`config.mk`:
```
export PLATFORM = asap7
export DESIGN_NAME = sd_fifo_tx_filler_burst
export DESIGN_NICKNAME = d
export VERILOG_FILES = /design/src/rtl/sd_fifo_tx_filler_burst.sv
export SDC_FILE = /design/constraint.sdc
export NUM_CORES = 1
export LEC_CHECK = 0
export BUFFER_PORTS_ARGS = -buffer_cell BUFx2_ASAP7_75t_R
export CORE_AREA = 2.5 2.5 37.9 38.1
export CORNER = TC
export CTS_CLUSTER_SIZE = 8
export DETAILED_ROUTE_END_ITERATION = 10
export DIE_AREA = 0 0 40.4 40.6
export PLACE_DENSITY = 0.65
export SYNTH_ARGS = -nofsm -noshare
export SYNTH_HDL_FRONTEND = slang
export SYNTH_SLANG_ARGS = --single-unit
```
`constraint.sdc`:
```
# times in ps, capacitances in fF
create_clock -name clk -period 1390 [get_ports clk]
set_input_delay 208.5 -clock clk [delete_from_list [all_inputs] [get_ports clk]]
set_output_delay 208.5 -clock clk [all_outputs]
set_load 3 [all_outputs]
```
`src/rtl/sd_fifo_tx_filler_burst.sv`:
```
// -----------------------------------------------------------------------------
// sd_fifo_tx_filler_burst
//
// Fetches xfer_words words from system memory as a Wishbone B3 read master
// using incrementing bursts. The words go into an internal synchronous FIFO
// that the SD data serialiser drains with rd.
//
// A burst never crosses a BURST_LEN-word boundary. It is only issued once the
// FIFO has room for every beat, so an acked beat never meets a full FIFO.
//
// Optional feature: define SD_TX_FILLER_ERR_EN to add m_wb_err_i / err and an
// ERROR state that a bus error enters.
//
// Ports:
//   clk, rst          clock, asynchronous active-high reset
//   en                level enable: rising edge starts a transfer,
//                     low aborts the transfer and flushes the FIFO
//   adr, xfer_words   byte base address and word count, latched on en rise
//   m_wb_*            Wishbone B3 master (read only, linear incrementing)
//   rd                FIFO pop request
//   dat_o             popped word, registered (1-cycle latency from rd)
//   empty/full/level  FIFO status
//   done              every requested word has been written into the FIFO
//   dbg_state_o       current FSM state, for observation
//
// Handshake: a beat transfers on every clock edge where stb is high and
// m_wb_ack_i is high. A pop happens on every edge where rd is high and the
// FIFO is not empty.
// -----------------------------------------------------------------------------
module sd_fifo_tx_filler_burst #(
  parameter int DW        = 32,
  parameter int AW        = 32,
  parameter int DEPTH     = 16,
  parameter int BURST_LEN = 4,
  parameter int LEN_W     = 16
) (
  input  logic                   clk,
  input  logic                   rst,
  input  logic                   en,
  input  logic [AW-1:0]          adr,
  input  logic [LEN_W-1:0]       xfer_words,
  output logic [AW-1:0]          m_wb_adr_o,
  output logic                   m_wb_we_o,
  output logic [DW/8-1:0]        m_wb_sel_o,
  output logic                   m_wb_cyc_o,
  output logic                   m_wb_stb_o,
  output logic [2:0]             m_wb_cti_o,
  output logic [1:0]             m_wb_bte_o,
  input  logic [DW-1:0]          m_wb_dat_i,
  input  logic                   m_wb_ack_i,
`ifdef SD_TX_FILLER_ERR_EN
  input  logic                   m_wb_err_i,
  output logic                   err,
`endif
  input  logic                   rd,
  output logic [DW-1:0]          dat_o,
  output logic                   empty,
  output logic                   full,
  output logic [$clog2(DEPTH):0] level,
  output logic                   done,
  output logic [2:0]             dbg_state_o
);

  localparam int         PW      = $clog2(DEPTH);
  localparam logic [2:0] CTI_INC = 3'b010;
  localparam logic [2:0] CTI_END = 3'b111;

  typedef enum logic [2:0] {
    S_IDLE  = 3'd0,
    S_WAIT  = 3'd1,
    S_BURST = 3'd2,
    S_DONE  = 3'd3
`ifdef SD_TX_FILLER_ERR_EN
    , S_ERROR = 3'd4
`endif
  } state_t;

  state_t           state_q;
  logic             en_q;
  logic [AW-1:0]    base_q;
  logic [AW-1:0]    adr_q;
  logic [LEN_W-1:0] len_q;
  logic [LEN_W-1:0] offset_q;
  logic [PW:0]      beats_left_q;
  logic             cyc_q;
  logic             stb_q;
  logic [2:0]       cti_q;
  logic             done_q;
`ifdef SD_TX_FILLER_ERR_EN
  logic             err_q;
`endif

  // FIFO storage; counts are one bit wider than the pointers so that
  // full and empty are distinguishable.
  logic [DW-1:0]    mem_q [DEPTH];
  logic [PW:0]      wr_cnt_q;
  logic [PW:0]      rd_cnt_q;
  logic [DW-1:0]    dat_q;

  logic [PW:0]      level_w;
  logic [PW:0]      space_w;
  logic [PW:0]      beats_w;
  logic [LEN_W-1:0] to_bound_w;
  logic [LEN_W-1:0] remain_w;
  logic [LEN_W-1:0] run_w;
  logic             err_hit;
  logic             beat_ok;
  logic             pop_ok;

  assign level_w = wr_cnt_q - rd_cnt_q;
  assign space_w = (PW+1)'(DEPTH) - level_w;

  // Beats in the next burst: limited by the words left and by the distance
  // to the next BURST_LEN-aligned word offset.
  assign to_bound_w = LEN_W'(BURST_LEN) - (offset_q & LEN_W'(BURST_LEN - 1));
  assign remain_w   = len_q - offset_q;
  assign run_w      = (remain_w < to_bound_w) ? remain_w : to_bound_w;
  assign beats_w    = (PW+1)'(run_w);

`ifdef SD_TX_FILLER_ERR_EN
  assign err_hit = m_wb_err_i && (state_q == S_BURST);
`else
  assign err_hit = 1'b0;
`endif

  // A full FIFO blocks the write even though the space check should make
  // that impossible; a misbehaving slave then cannot corrupt the pointers.
  assign beat_ok = en && (state_q == S_BURST) && m_wb_ack_i && !level_w[PW] && !err_hit;
  assign pop_ok  = en && rd && (level_w != '0);

  always_ff @(posedge clk or posedge rst) begin
    if (rst) begin
      state_q      <= S_IDLE;
      en_q         <= 1'b0;
      base_q       <= '0;
      adr_q        <= '0;
      len_q        <= '0;
      offset_q     <= '0;
      beats_left_q <= '0;
      cyc_q        <= 1'b0;
      stb_q        <= 1'b0;
      cti_q        <= 3'b000;
      done_q       <= 1'b0;
`ifdef SD_TX_FILLER_ERR_EN
      err_q        <= 1'b0;
`endif
    end else begin
      en_q <= en;
      if (!en) begin
        // Abort: any beat acked on this edge is dropped with the flush.
        state_q      <= S_IDLE;
        offset_q     <= '0;
        beats_left_q <= '0;
        cyc_q        <= 1'b0;
        stb_q        <= 1'b0;
        cti_q        <= 3'b000;
        done_q       <= 1'b0;
`ifdef SD_TX_FILLER_ERR_EN
        err_q        <= 1'b0;
`endif
      end else begin
        case (state_q)
          S_IDLE: begin
            if (!en_q) begin
              base_q   <= adr;
              len_q    <= xfer_words;
              offset_q <= '0;
              if (xfer_words == '0) begin
                state_q <= S_DONE;
                done_q  <= 1'b1;
              end else begin
                state_q <= S_WAIT;
              end
            end
          end
          S_WAIT: begin
            if (space_w >= beats_w) begin
              state_q      <= S_BURST;
              cyc_q        <= 1'b1;
              stb_q        <= 1'b1;
              adr_q        <= base_q + AW'(offset_q) * AW'(DW / 8);
              cti_q        <= (beats_w == (PW+1)'(1)) ? CTI_END : CTI_INC;
              beats_left_q <= beats_w;
            end
          end
          S_BURST: begin
`ifdef SD_TX_FILLER_ERR_EN
            if (err_hit) begin
              state_q <= S_ERROR;
              cyc_q   <= 1'b0;
              stb_q   <= 1'b0;
              cti_q   <= 3'b000;
              err_q   <= 1'b1;
            end else
`endif
            if (beat_ok) begin
              offset_q     <= offset_q + LEN_W'(1);
              adr_q        <= adr_q + AW'(DW / 8);
              beats_left_q <= beats_left_q - (PW+1)'(1);
              if (beats_left_q == (PW+1)'(1)) begin
                cyc_q <= 1'b0;
                stb_q <= 1'b0;
                cti_q <= 3'b000;
                if (offset_q + LEN_W'(1) == len_q) begin
                  state_q <= S_DONE;
                  done_q  <= 1'b1;
                end else begin
                  state_q <= S_WAIT;
                end
              end else begin
                // Two beats left before this ack means the next one is last.
                cti_q <= (beats_left_q == (PW+1)'(2)) ? CTI_END : CTI_INC;
              end
            end
          end
          S_DONE: begin
            cyc_q <= 1'b0;
            stb_q <= 1'b0;
          end
`ifdef SD_TX_FILLER_ERR_EN
          S_ERROR: begin
            cyc_q <= 1'b0;
            stb_q <= 1'b0;
          end
`endif
          default: state_q <= S_IDLE;
        endcase
      end
    end
  end

  always_ff @(posedge clk) begin
    if (beat_ok) mem_q[wr_cnt_q[PW-1:0]] <= m_wb_dat_i;
  end

  always_ff @(posedge clk or posedge rst) begin
    if (rst) begin
      wr_cnt_q <= '0;
      rd_cnt_q <= '0;
      dat_q    <= '0;
    end else if (!en) begin
      // Flush the FIFO; dat_o keeps the last popped word.
      wr_cnt_q <= '0;
      rd_cnt_q <= '0;
    end else begin
      if (beat_ok) wr_cnt_q <= wr_cnt_q + (PW+1)'(1);
      if (pop_ok) begin
        rd_cnt_q <= rd_cnt_q + (PW+1)'(1);
        dat_q    <= mem_q[rd_cnt_q[PW-1:0]];
      end
    end
  end

  assign m_wb_adr_o  = adr_q;
  assign m_wb_we_o   = 1'b0;
  assign m_wb_sel_o  = {(DW/8){1'b1}};
  assign m_wb_cyc_o  = cyc_q;
  assign m_wb_stb_o  = stb_q;
  assign m_wb_cti_o  = cti_q;
  assign m_wb_bte_o  = 2'b00;
  assign dat_o       = dat_q;
  assign level       = level_w;
  assign empty       = (level_w == '0);
  assign full        = level_w[PW];
  assign done        = done_q;
  assign dbg_state_o = state_q;
`ifdef SD_TX_FILLER_ERR_EN
  assign err         = err_q;
`endif

endmodule

```
==> results of run 1 <==
[stage by stage]
| stage | power, uW | worst slack (ps) | instances | util, % | area, um^2 |
|---|---|---|---|---|---|
| finish | 2270 | 607 | 4319 | 43.1 | 538 |
| global route | 2350 | 575 | 4319 | 43.1 | 538 |
| CTS | 2280 | 591 | 4318 | 43.0 | 537 |
| detailed placement | 1560 | 601 | 4193 | 40.4 | 505 |
| global placement | 1560 | 607 | 4193 | 40.4 | 505 |
| floorplan | 1450 | 743 | 3991 | - | 503 |
[cells by family (layout without fill, tap and decap cells)]
logic type / count (synthesis) / in the layout / share of synthesized area (%)
AOI/OAI and AO/OA: 1219 / 1219 / 25.2
xor gates and xnor gates: 76 / 76 / 2.46
adders and majority gates: 19 / 19 / 0.590
buffers and inverters: 561 / 561 / 7.01
DFF: 662 / 662 / 41.5
other: 2 / 158 / 0.0176
and+or+nand+nor: 1296 / 1296 / 23.2
[synthesized netlist by cell type (all sizes together)]
library cell / count / share of area [%]
DFFHQN: 512 / 30
OA21: 482 / 9.9
NAND2: 468 / 8.2
AO21: 439 / 7.7
BUF: 328 / 4.9
AND2: 236 / 4.2
INV: 233 / 2.1
NOR2: 221 / 3.9
OR3: 155 / 2.7
DFFASRHQN: 150 / 11
OA211: 129 / 3.0
AND3: 88 / 1.6
OR2: 72 / 1.3
OAI21: 53 / 1.2
XNOR2: 48 / 1.6
AO22: 33 / 0.93
XOR2: 28 / 0.91
AO32: 27 / 0.63
AOI21: 22 / 0.52
OR4: 19 / 0.39
AND4: 13 / 0.27
MAJ: 13 / 0.34
OR5: 12 / 0.28
AOI22: 8 / 0.23
AND5: 6 / 0.21
FA: 6 / 0.25
OA31: 5 / 0.22
AO221: 4 / 0.12
AOI211: 4 / 0.14
NOR3: 4 / 0.13
OA22: 4 / 0.12
AO211: 2 / 0.094
NAND3: 2 / 0.065
OA33: 2 / 0.059
OAI22: 2 / 0.059
AO31: 1 / 0.047
AOI221: 1 / 0.041
OA221: 1 / 0.047
TIEHI: 1 / 0.0088
TIELO: 1 / 0.0088
[power by group]
group	total (uW)	internal, uW	switching, uW
logic	792	394	398
clock network	721	462	259
registers	756	681	75.1
[routing by layer]
metal | routed length [um] | part of all wire [%]
M2 | 4550 | 40
M3 | 5370 | 48
M4 | 933 | 8.3
M5 | 391 | 3.5
M6 | 0 | 0
M7 | 0 | 0
[path summary, 6_finish.rpt]
kind | start | endpoint | slack (ps) | depth (start not counted)
setup reg to reg | rd_cnt_q[0]$_DFFE_PP0P_ | mem_q[9][13]$_DFFE_PP_ | 607 | 15
max in group asynchronous | rst | len_q[13]$_DFFE_PP0P_ | 1087 | 3
hold reg to reg | m_wb_cti_o[1]$_DFFE_PP0P_ | m_wb_cti_o[1]$_DFFE_PP0P_ | 56 | 1
setup / recovery | rd_cnt_q[0]$_DFFE_PP0P_ | mem_q[9][13]$_DFFE_PP_ | 607 | 15
hold / removal | m_wb_cti_o[1]$_DFFE_PP0P_ | m_wb_cti_o[1]$_DFFE_PP0P_ | 56 | 1
min in group asynchronous | rst | base_q[27]$_DFFE_PP0P_ | 116 | 2
[flip-flops by register name, indices dropped and copies added, names as in the netlist]
register and count:
rd_cnt_q 5, en_q 1, len_q 16, beats_left_q 5, m_wb_adr_o 32, done 1, dat_o 32, offset_q 16
mem_q 512, wr_cnt_q 5, m_wb_stb_o 1, m_wb_cti_o 2, dbg_state_o 2, base_q 32
[critical path: cells and delay by family, from the launching register on]
family,cells,cell delay [ps]
flip-flops,1,78
AND/OR/NAND/NOR,5,282
AO/OA/AOI/OAI,1,26
buffers and inverters,4,193
adder cells (fa/ha/maj),3,78
XOR/XNOR,2,82
[area by class of cell]
cell class                 count  area, um^2  area share (%)
sequential                   662         206            38.3
tap                          328        9.56            1.78
multi-input combinational   2610         255            47.5
tie                          158        6.91            1.29
clock inverter                 4        1.92           0.358
clock buffer                 121        30.9            5.74
timing repair buffer         203        16.5            3.08
inverter                     233        10.4            1.93
==> flow_summary.toml, run 1 <==
[critical_path]
worstPathCellList = "INVx4, NAND2x1, FAx1, INVx1, FAx1, INVx1, FAx1, XNOR2x2, XOR2x2, AND3x1, AND3x1, AND3x1, BUFx3, NOR2x1, AO21x1"
critical_path.max_fanout = 90
critPathMaxStageDelay_ps = 109
cp-start-kind = "flip-flop"
endpoint_kind = "flip-flop"
crit_arrival_ps = 881
critPathSlowestCell = "AND3x1"
path_class = "flip-flop to flip-flop"
required_ps = 1487

[grt]
gr-usage-m3_pct = 16.0
gr-usage-m4_pct = 2.05
grt_pass1_wl_mm = 16.9
grt_overflow = 0
grt_pass1_vias = 29600
top_usage_layer = "M2"
m2_usage_pct = 18.8
grtUsageTotal_pct = 7.99
grt_max_degree = 192

[floorplanning]
fp.dieW_um = 40.4
die_h_um = 40.6
row_count = 131
die-area_mm2 = 0.00164
num_io_pins = 172
coreArea_mm2 = 0.00125
start_util_pct = 39.7

[cts]
cts_sinks = 662
cts_buffers = 92
cts_setup_buffers = 0
postCtsHoldBufs = 0
cts_tree = "built"
cts_resized = 0
clock_path_buffers = 3
cts-root-buf = "BUFx8"
h-tree-depth = 3
clock_latency_ps = 111
clkTransAtPathRegs_ps = 11

[sta]
whs_ps = 56.4
clock_skew_ps = 13.7
drv_slew = 0
fin_setup_tns_ps = 0
rsz0062_at_grt = "false"
min_period_ps = 783
tightest_slew_ps = 307
setup_viol = 0
fin_crit_sh_pct = 56.3
relSlewSlack_pct = 4.02
hold_viol_final = 0
fmax_mhz = 1280

[hold_path]
hold_class = "flip-flop to flip-flop"

[synth]
synthesis.area_um2 = 496
ys_ff_latch = 662
synthCells = 3835
synth_cell_types = 50
synth.yosys.seq_area_share_pct = 41.5
synth_warnings = 1
syn_area_per_cell_um2 = 0.129

[detailed_routing]
ant_nets = 0
dr.pass1.iters = 4
avgViaCountPerCell = 7.79
drc_errors = 0
drtIter0Drc = 570
num_vias = 33700
wl_mm = 11.2
wl_per_cell_um = 2.60

[pwr]
power.static_leakage_uw = 0.518
ir_drop_uv = 1590
p_per_area_mw_per_mm2 = 4220

[layout]
fill_cells = 6150
syn2layout_area_growth_pct = 8.32
final_cell_mix = "512 x DFFHQNx1, 482 x OA21x2, 468 x NAND2x1"
drive_gt1_share_pct = 34.5
nets = 4051
layout_commonest_cell = "DFFHQNx1"
insertedDiodeCount = 0

[place]
globalplace.congestion = 0.561
dp_hpwl_mm = 6.60
port_buffers = 163

[status]
status = "completed"

[run]
max_cap_violations = 0
Power figures use the tool's default switching activity.
==> inputs of run 2 (changes only) <==
clock period = 730 ps   (was 1390 ps; I/O delays follow)
==> run 2 against run 1 <==
The run now ends with slew limit, setup timing unresolved. Clock-buffer cell count rose by 5. Clock power increased by 91%. Hold slack worse by 31 ps. Utilization up 0.22 points. Die area is the same. Critical endpoint is now dat_o[28]$_DFFE_PP0P_.
==> flow_summary.toml, run 2 (synthesis gave the netlist of run 1 again) <==
[sta]
setup_slack_ps = -15.3
drv_slew = 46
relSlewSlack_pct = -7.17
setup_viol = 11
hold_viol_final = 0
rsz0062_at_grt = "false"
fmax_mhz = 1340
fin_crit_sh_pct = 102
fin_setup_tns_ps = -64.2
min_period_ps = 745
clock_skew_ps = 13.3
tightest_slew_ps = 343

[hold_path]
hold_class = "input pin to flip-flop"

[cts]
cts_resized = 0
cts_buffers = 92
postCtsHoldBufs = 0
cts_tree = "built"
h-tree-depth = 3
clock_latency_ps = 112
cts_sinks = 662
clkTransAtPathRegs_ps = 11
cts_setup_buffers = 0
clock_path_buffers = 3
cts-root-buf = "BUFx8"

[layout]
fin_area_um2 = 541
drive_gt1_share_pct = 35.0
insertedDiodeCount = 0
largest_reg_flops = 512
fill_cells = 6051
nets = 4075
layout_commonest_cell = "DFFHQNx1"
final_cell_mix = "512 x DFFHQNx1, 482 x OA21x2, 468 x NAND2x1"
syn2layout_area_growth_pct = 8.88

[critical_path]
crit_arrival_ps = 843
critPathSlowestCell = "INVx3"
critPathMaxStageDelay_ps = 136
critPathTopFamily = "buffers and inverters"
path_class = "flip-flop to flip-flop"
path_buf_inv = 4
cp-start-kind = "flip-flop"
critical_path.max_fanout = 127
required_ps = 828
worstPathCellList = "BUFx3, BUFx10, INVx3, BUFx3, OA211x2, OR3x1, AND3x1, OR3x1, OA21x2"
endpoint_kind = "flip-flop"

[floorplanning]
row_count = 131
die-area_mm2 = 0.00164
fp.dieW_um = 40.4
die_h_um = 40.6
num_io_pins = 172
coreArea_mm2 = 0.00125
start_util_pct = 39.7

[status]
violations = "slew limit, setup timing"
status = "finished with violations"

[pwr]
power.static_leakage_uw = 0.524
p_per_area_mw_per_mm2 = 8030
ir_drop_uv = 3000

[detailed_routing]
drc_errors = 0
avgViaCountPerCell = 7.73
wl_mm = 11.3
dr.pass1.iters = 4
num_vias = 33600
ant_nets = 0
wl_per_cell_um = 2.60
drtIter0Drc = 594

[grt]
grt_pass1_wl_mm = 16.9
grt_overflow = 0
grtUsageTotal_pct = 8.05
grt_max_degree = 128
grt_pass1_vias = 29300

[place]
placed_area_um2 = 507
globalplace.congestion = 0.558
dp_hpwl_mm = 6.89
port_buffers = 163

[run]
max_cap_violations = 0
[run 2: cell types whose count changed in the layout (fill, tap and decap cells not counted), moves of 2 or more]
| cell | delta |
|---|---|
| BUFx3 | +18 |
| INVx8 | +2 |
| BUFx10 | +2 |
| BUFx6f | +5 |
| BUFx2 | +6 |
[run 2: per-layer routing]
metal	global-route usage [%]	up-vias	part of all wire, %	routed length [um]
M7	0	-	0	0
M6	0	0	0	0
M5	2.08	0	3.7	415
M4	2.06	242	8.3	942
M3	15.7	1534	47	5340
M2	19.4	18900	41	4620
M1	-	13000	-	-
[run 2: final timing paths]
check	startpoint	endpoint	slack [ps]	cells past startpoint
setup / recovery	rd_cnt_q[1]$_DFFE_PP0P_	dat_o[28]$_DFFE_PP0P_	-15	9
hold / removal	adr[6]	base_q[6]$_DFFE_PP0P_	25	2
setup reg to reg	rd_cnt_q[1]$_DFFE_PP0P_	dat_o[28]$_DFFE_PP0P_	-15	9
hold reg to reg	m_wb_cti_o[1]$_DFFE_PP0P_	m_wb_cti_o[1]$_DFFE_PP0P_	57	1
max in group asynchronous	rst	dat_o[3]$_DFFE_PP0P_	493	3
min in group asynchronous	rst	base_q[27]$_DFFE_PP0P_	38	2
[run 2: power breakdown]
| part | internal [uW] | switching, uW | total (uW) | leakage (uW) |
|---|---|---|---|---|
| logic | 751 | 768 | 1520 | 0.338 |
| clock network | 882 | 500 | 1380 | 0.0497 |
| registers | 1300 | 140 | 1440 | 0.136 |
[run 2: final cells by class]
class,count,area [um^2],share of cell area (%)
tap,328,9.56,1.77
inverter,233,10.4,1.92
tie,158,6.91,1.28
clock inverter,6,2.33,0.432
timing repair buffer,227,18.8,3.48
clock buffer,126,31.0,5.73
sequential,662,206,38.1
multi-input combinational,2610,255,47.3
[run 2: through the flow]
stage / setup WS [ps] / power [uW] / instances / util, % / hold slack (ps)
5_1_grt: 51.5 / 4480 / 4350 / 43.3 / 13.1
3_5_place_dp: 102 / 2980 / 4218 / 40.6 / 57.8
2_1_floorplan: 83.4 / 2770 / 3991 / - / 54.8
6_report: -15.3 / 4340 / 4350 / 43.3 / 25.2
3_3_place_gp: 105 / 2970 / 4218 / 40.6 / 57.3
4_1_cts: 94.3 / 4360 / 4350 / 43.3 / 12.1
==> inputs of run 3 (changes only) <==
CORE_AREA = 2.5 2.5 34.2 34.4   (was 2.5 2.5 37.9 38.1)
DIE_AREA = 0 0 36.7 36.9   (was 0 0 40.4 40.6)
PLACE_DENSITY = 0.76   (was 0.65)
==> run 3 against run 2 <==
The flow finishes with violations (slew limit). Cell area down 0.40%. Sequential share of layout area up 0.15 points. Utilization up 11 points. Critical endpoint is now m_wb_adr_o[30]$_DFFE_PP0P_. Largest power group unchanged.
==> flow_summary.toml, run 3 (synthesis gave the netlist of run 1 again) <==
[critical_path]
r2r-end = "m_wb_adr_o[30]$_DFFE_PP0P_"
required_ps = 811
endpoint_kind = "flip-flop"
crit_arrival_ps = 735
critical_path.max_fanout = 28
r2r_cells = 17
r2r_setup_slack_ps = 76
r2r_start = "wr_cnt_q[1]$_DFFE_PP0P_"
path_class = "flip-flop to flip-flop"
cp-start-kind = "flip-flop"

[layout]
drive_gt1_share_pct = 34.7
nets = 4060
syn2layout_area_growth_pct = 8.44
fill_cells = 4896
layout_commonest_cell = "DFFHQNx1"
final_cell_mix = "512 x DFFHQNx1, 482 x OA21x2, 468 x NAND2x1"
fin_util_pct = 53.9
insertedDiodeCount = 0
largest_reg_flops = 512
stdcell_count = 4295

[floorplanning]
die-area_mm2 = 0.00135
fp.dieW_um = 36.7
num_io_pins = 172
coreArea_um2 = 1000
row_count = 117
start_util_pct = 49.7
die_h_um = 36.9

[run]
max_cap_violations = 0

[pwr]
ir_drop_uv = 3820
p_total_uw = 4330
power.static_leakage_uw = 0.521
p_per_area_mw_per_mm2 = 8040

[sta]
fin_crit_sh_pct = 89.6
whs_ps = 13.6
drv_slew = 120
tightest_slew_ps = 432
fmax_mhz = 1530
setup_viol = 0
clock_skew_ps = 15.8
rsz0062_at_grt = "false"
fin_setup_tns_ps = 0
min_period_ps = 654
relSlewSlack_pct = -35.0
hold_viol_final = 0

[grt]
grt_overflow = 0
grt_max_degree = 179
grt_pass1_wl_mm = 16.5
grt_pass1_vias = 30000
grtUsageTotal_pct = 9.32

[place]
dpl.cell_count = 4168
dp_hpwl_mm = 6.44
globalplace.congestion = 0.560
port_buffers = 163

[cts]
cts_setup_buffers = 0
clkTransAtPathRegs_ps = 11
postCtsHoldBufs = 0
clock_path_buffers = 3
h-tree-depth = 3
cts_resized = 0
cts-root-buf = "BUFx8"
cts_buffers = 92
clock_latency_ps = 112
cts_sinks = 662
cts_tree = "built"

[detailed_routing]
wl_per_cell_um = 2.52
ant_nets = 0
drtIter0Drc = 727
avgViaCountPerCell = 7.94
m4_length_mm = 1.24
dr.pass1.iters = 4
drc_errors = 0
wl_m2_mm = 4.12
m3WireLength_mm = 5.14
wl_mm = 10.8
num_vias = 34100

[status]
status = "finished with violations"
violations = "slew limit"

[hold_path]
hold_class = "input pin to async pin"
## run 3: cell count changes in the layout (fill, tap and decap cells not counted), sizes merged
cell	previous run	this run
CKINVDC	4	5
BUF	353	333
INV	235	234
## run 3: routing by layer
layer / GRT usage, % / up-vias / part of all wire, %
M5: 2.15 / 0 / 3.2
M2: 22.4 / 18900 / 38
M3: 18.5 / 2059 / 47
M4: 2.45 / 237 / 11
M7: 0 / - / 0
M6: 0 / 0 / 0
M1: - / 12900 / -
## run 3: worst max-delay path: stages, from the launching register on
cell and delay [ps]:
DFFASRHQNx1 83, INVx1 49, FAx1 33, INVx1 19, FAx1 25, INVx1 19, FAx1 26, XNOR2x2 42
XOR2x2 38, INVx1 17, AND3x1 20, INVx1 13, NAND2x1 18, NAND2x1 18, AOI221x1 25, OA211x2 68
NOR2x2 64, AO22x2 41
## run 3: final cells by class
cell class | instances | area (um^2) | area share [%]
Clock buffer | 121 | 30.6 | 5.68
Clock inverter | 6 | 2.68 | 0.498
Inverter | 233 | 10.4 | 1.93
Multi-Input combinational cell | 2610 | 255 | 47.4
Sequential cell | 662 | 206 | 38.3
Tap cell | 293 | 8.54 | 1.59
Tie cell | 158 | 6.91 | 1.28
Timing Repair Buffer | 212 | 17.7 | 3.28
## run 3: worst max path at each step
| stage | start | endpoint | slack [ps] | cells after the start |
|---|---|---|---|---|
| 6_report | wr_cnt_q[1]$_DFFE_PP0P_ | m_wb_adr_o[30]$_DFFE_PP0P_ | 76 | 17 |
| 5_1_grt | wr_cnt_q[1]$_DFFE_PP0P_ | m_wb_adr_o[30]$_DFFE_PP0P_ | 51 | 17 |
| 4_1_cts | wr_cnt_q[1]$_DFFE_PP0P_ | m_wb_adr_o[27]$_DFFE_PP0P_ | 83 | 17 |
| 3_5_place_dp | wr_cnt_q[1]$_DFFE_PP0P_ | m_wb_adr_o[30]$_DFFE_PP0P_ | 91 | 17 |
| 3_3_place_gp | wr_cnt_q[1]$_DFFE_PP0P_ | m_wb_adr_o[27]$_DFFE_PP0P_ | 100 | 17 |
| 2_1_floorplan | rd_cnt_q[0]$_DFFE_PP0P_ | m_wb_adr_o[16]$_DFFE_PP0P_ | 83 | 23 |
## run 3: power breakdown
part	internal, uW	total (uW)	switching, uW
clock	879	1380	499
sequential	1300	1440	143
combinational	749	1510	763
## run 3: metrics by stage
stage	setup WS, ps	area [um^2]
after CTS	83.0	538
after floorplan	83.4	503
after global placement	100	505
final	75.6	538
after detailed placement	91.4	505
after global routing	51.2	538
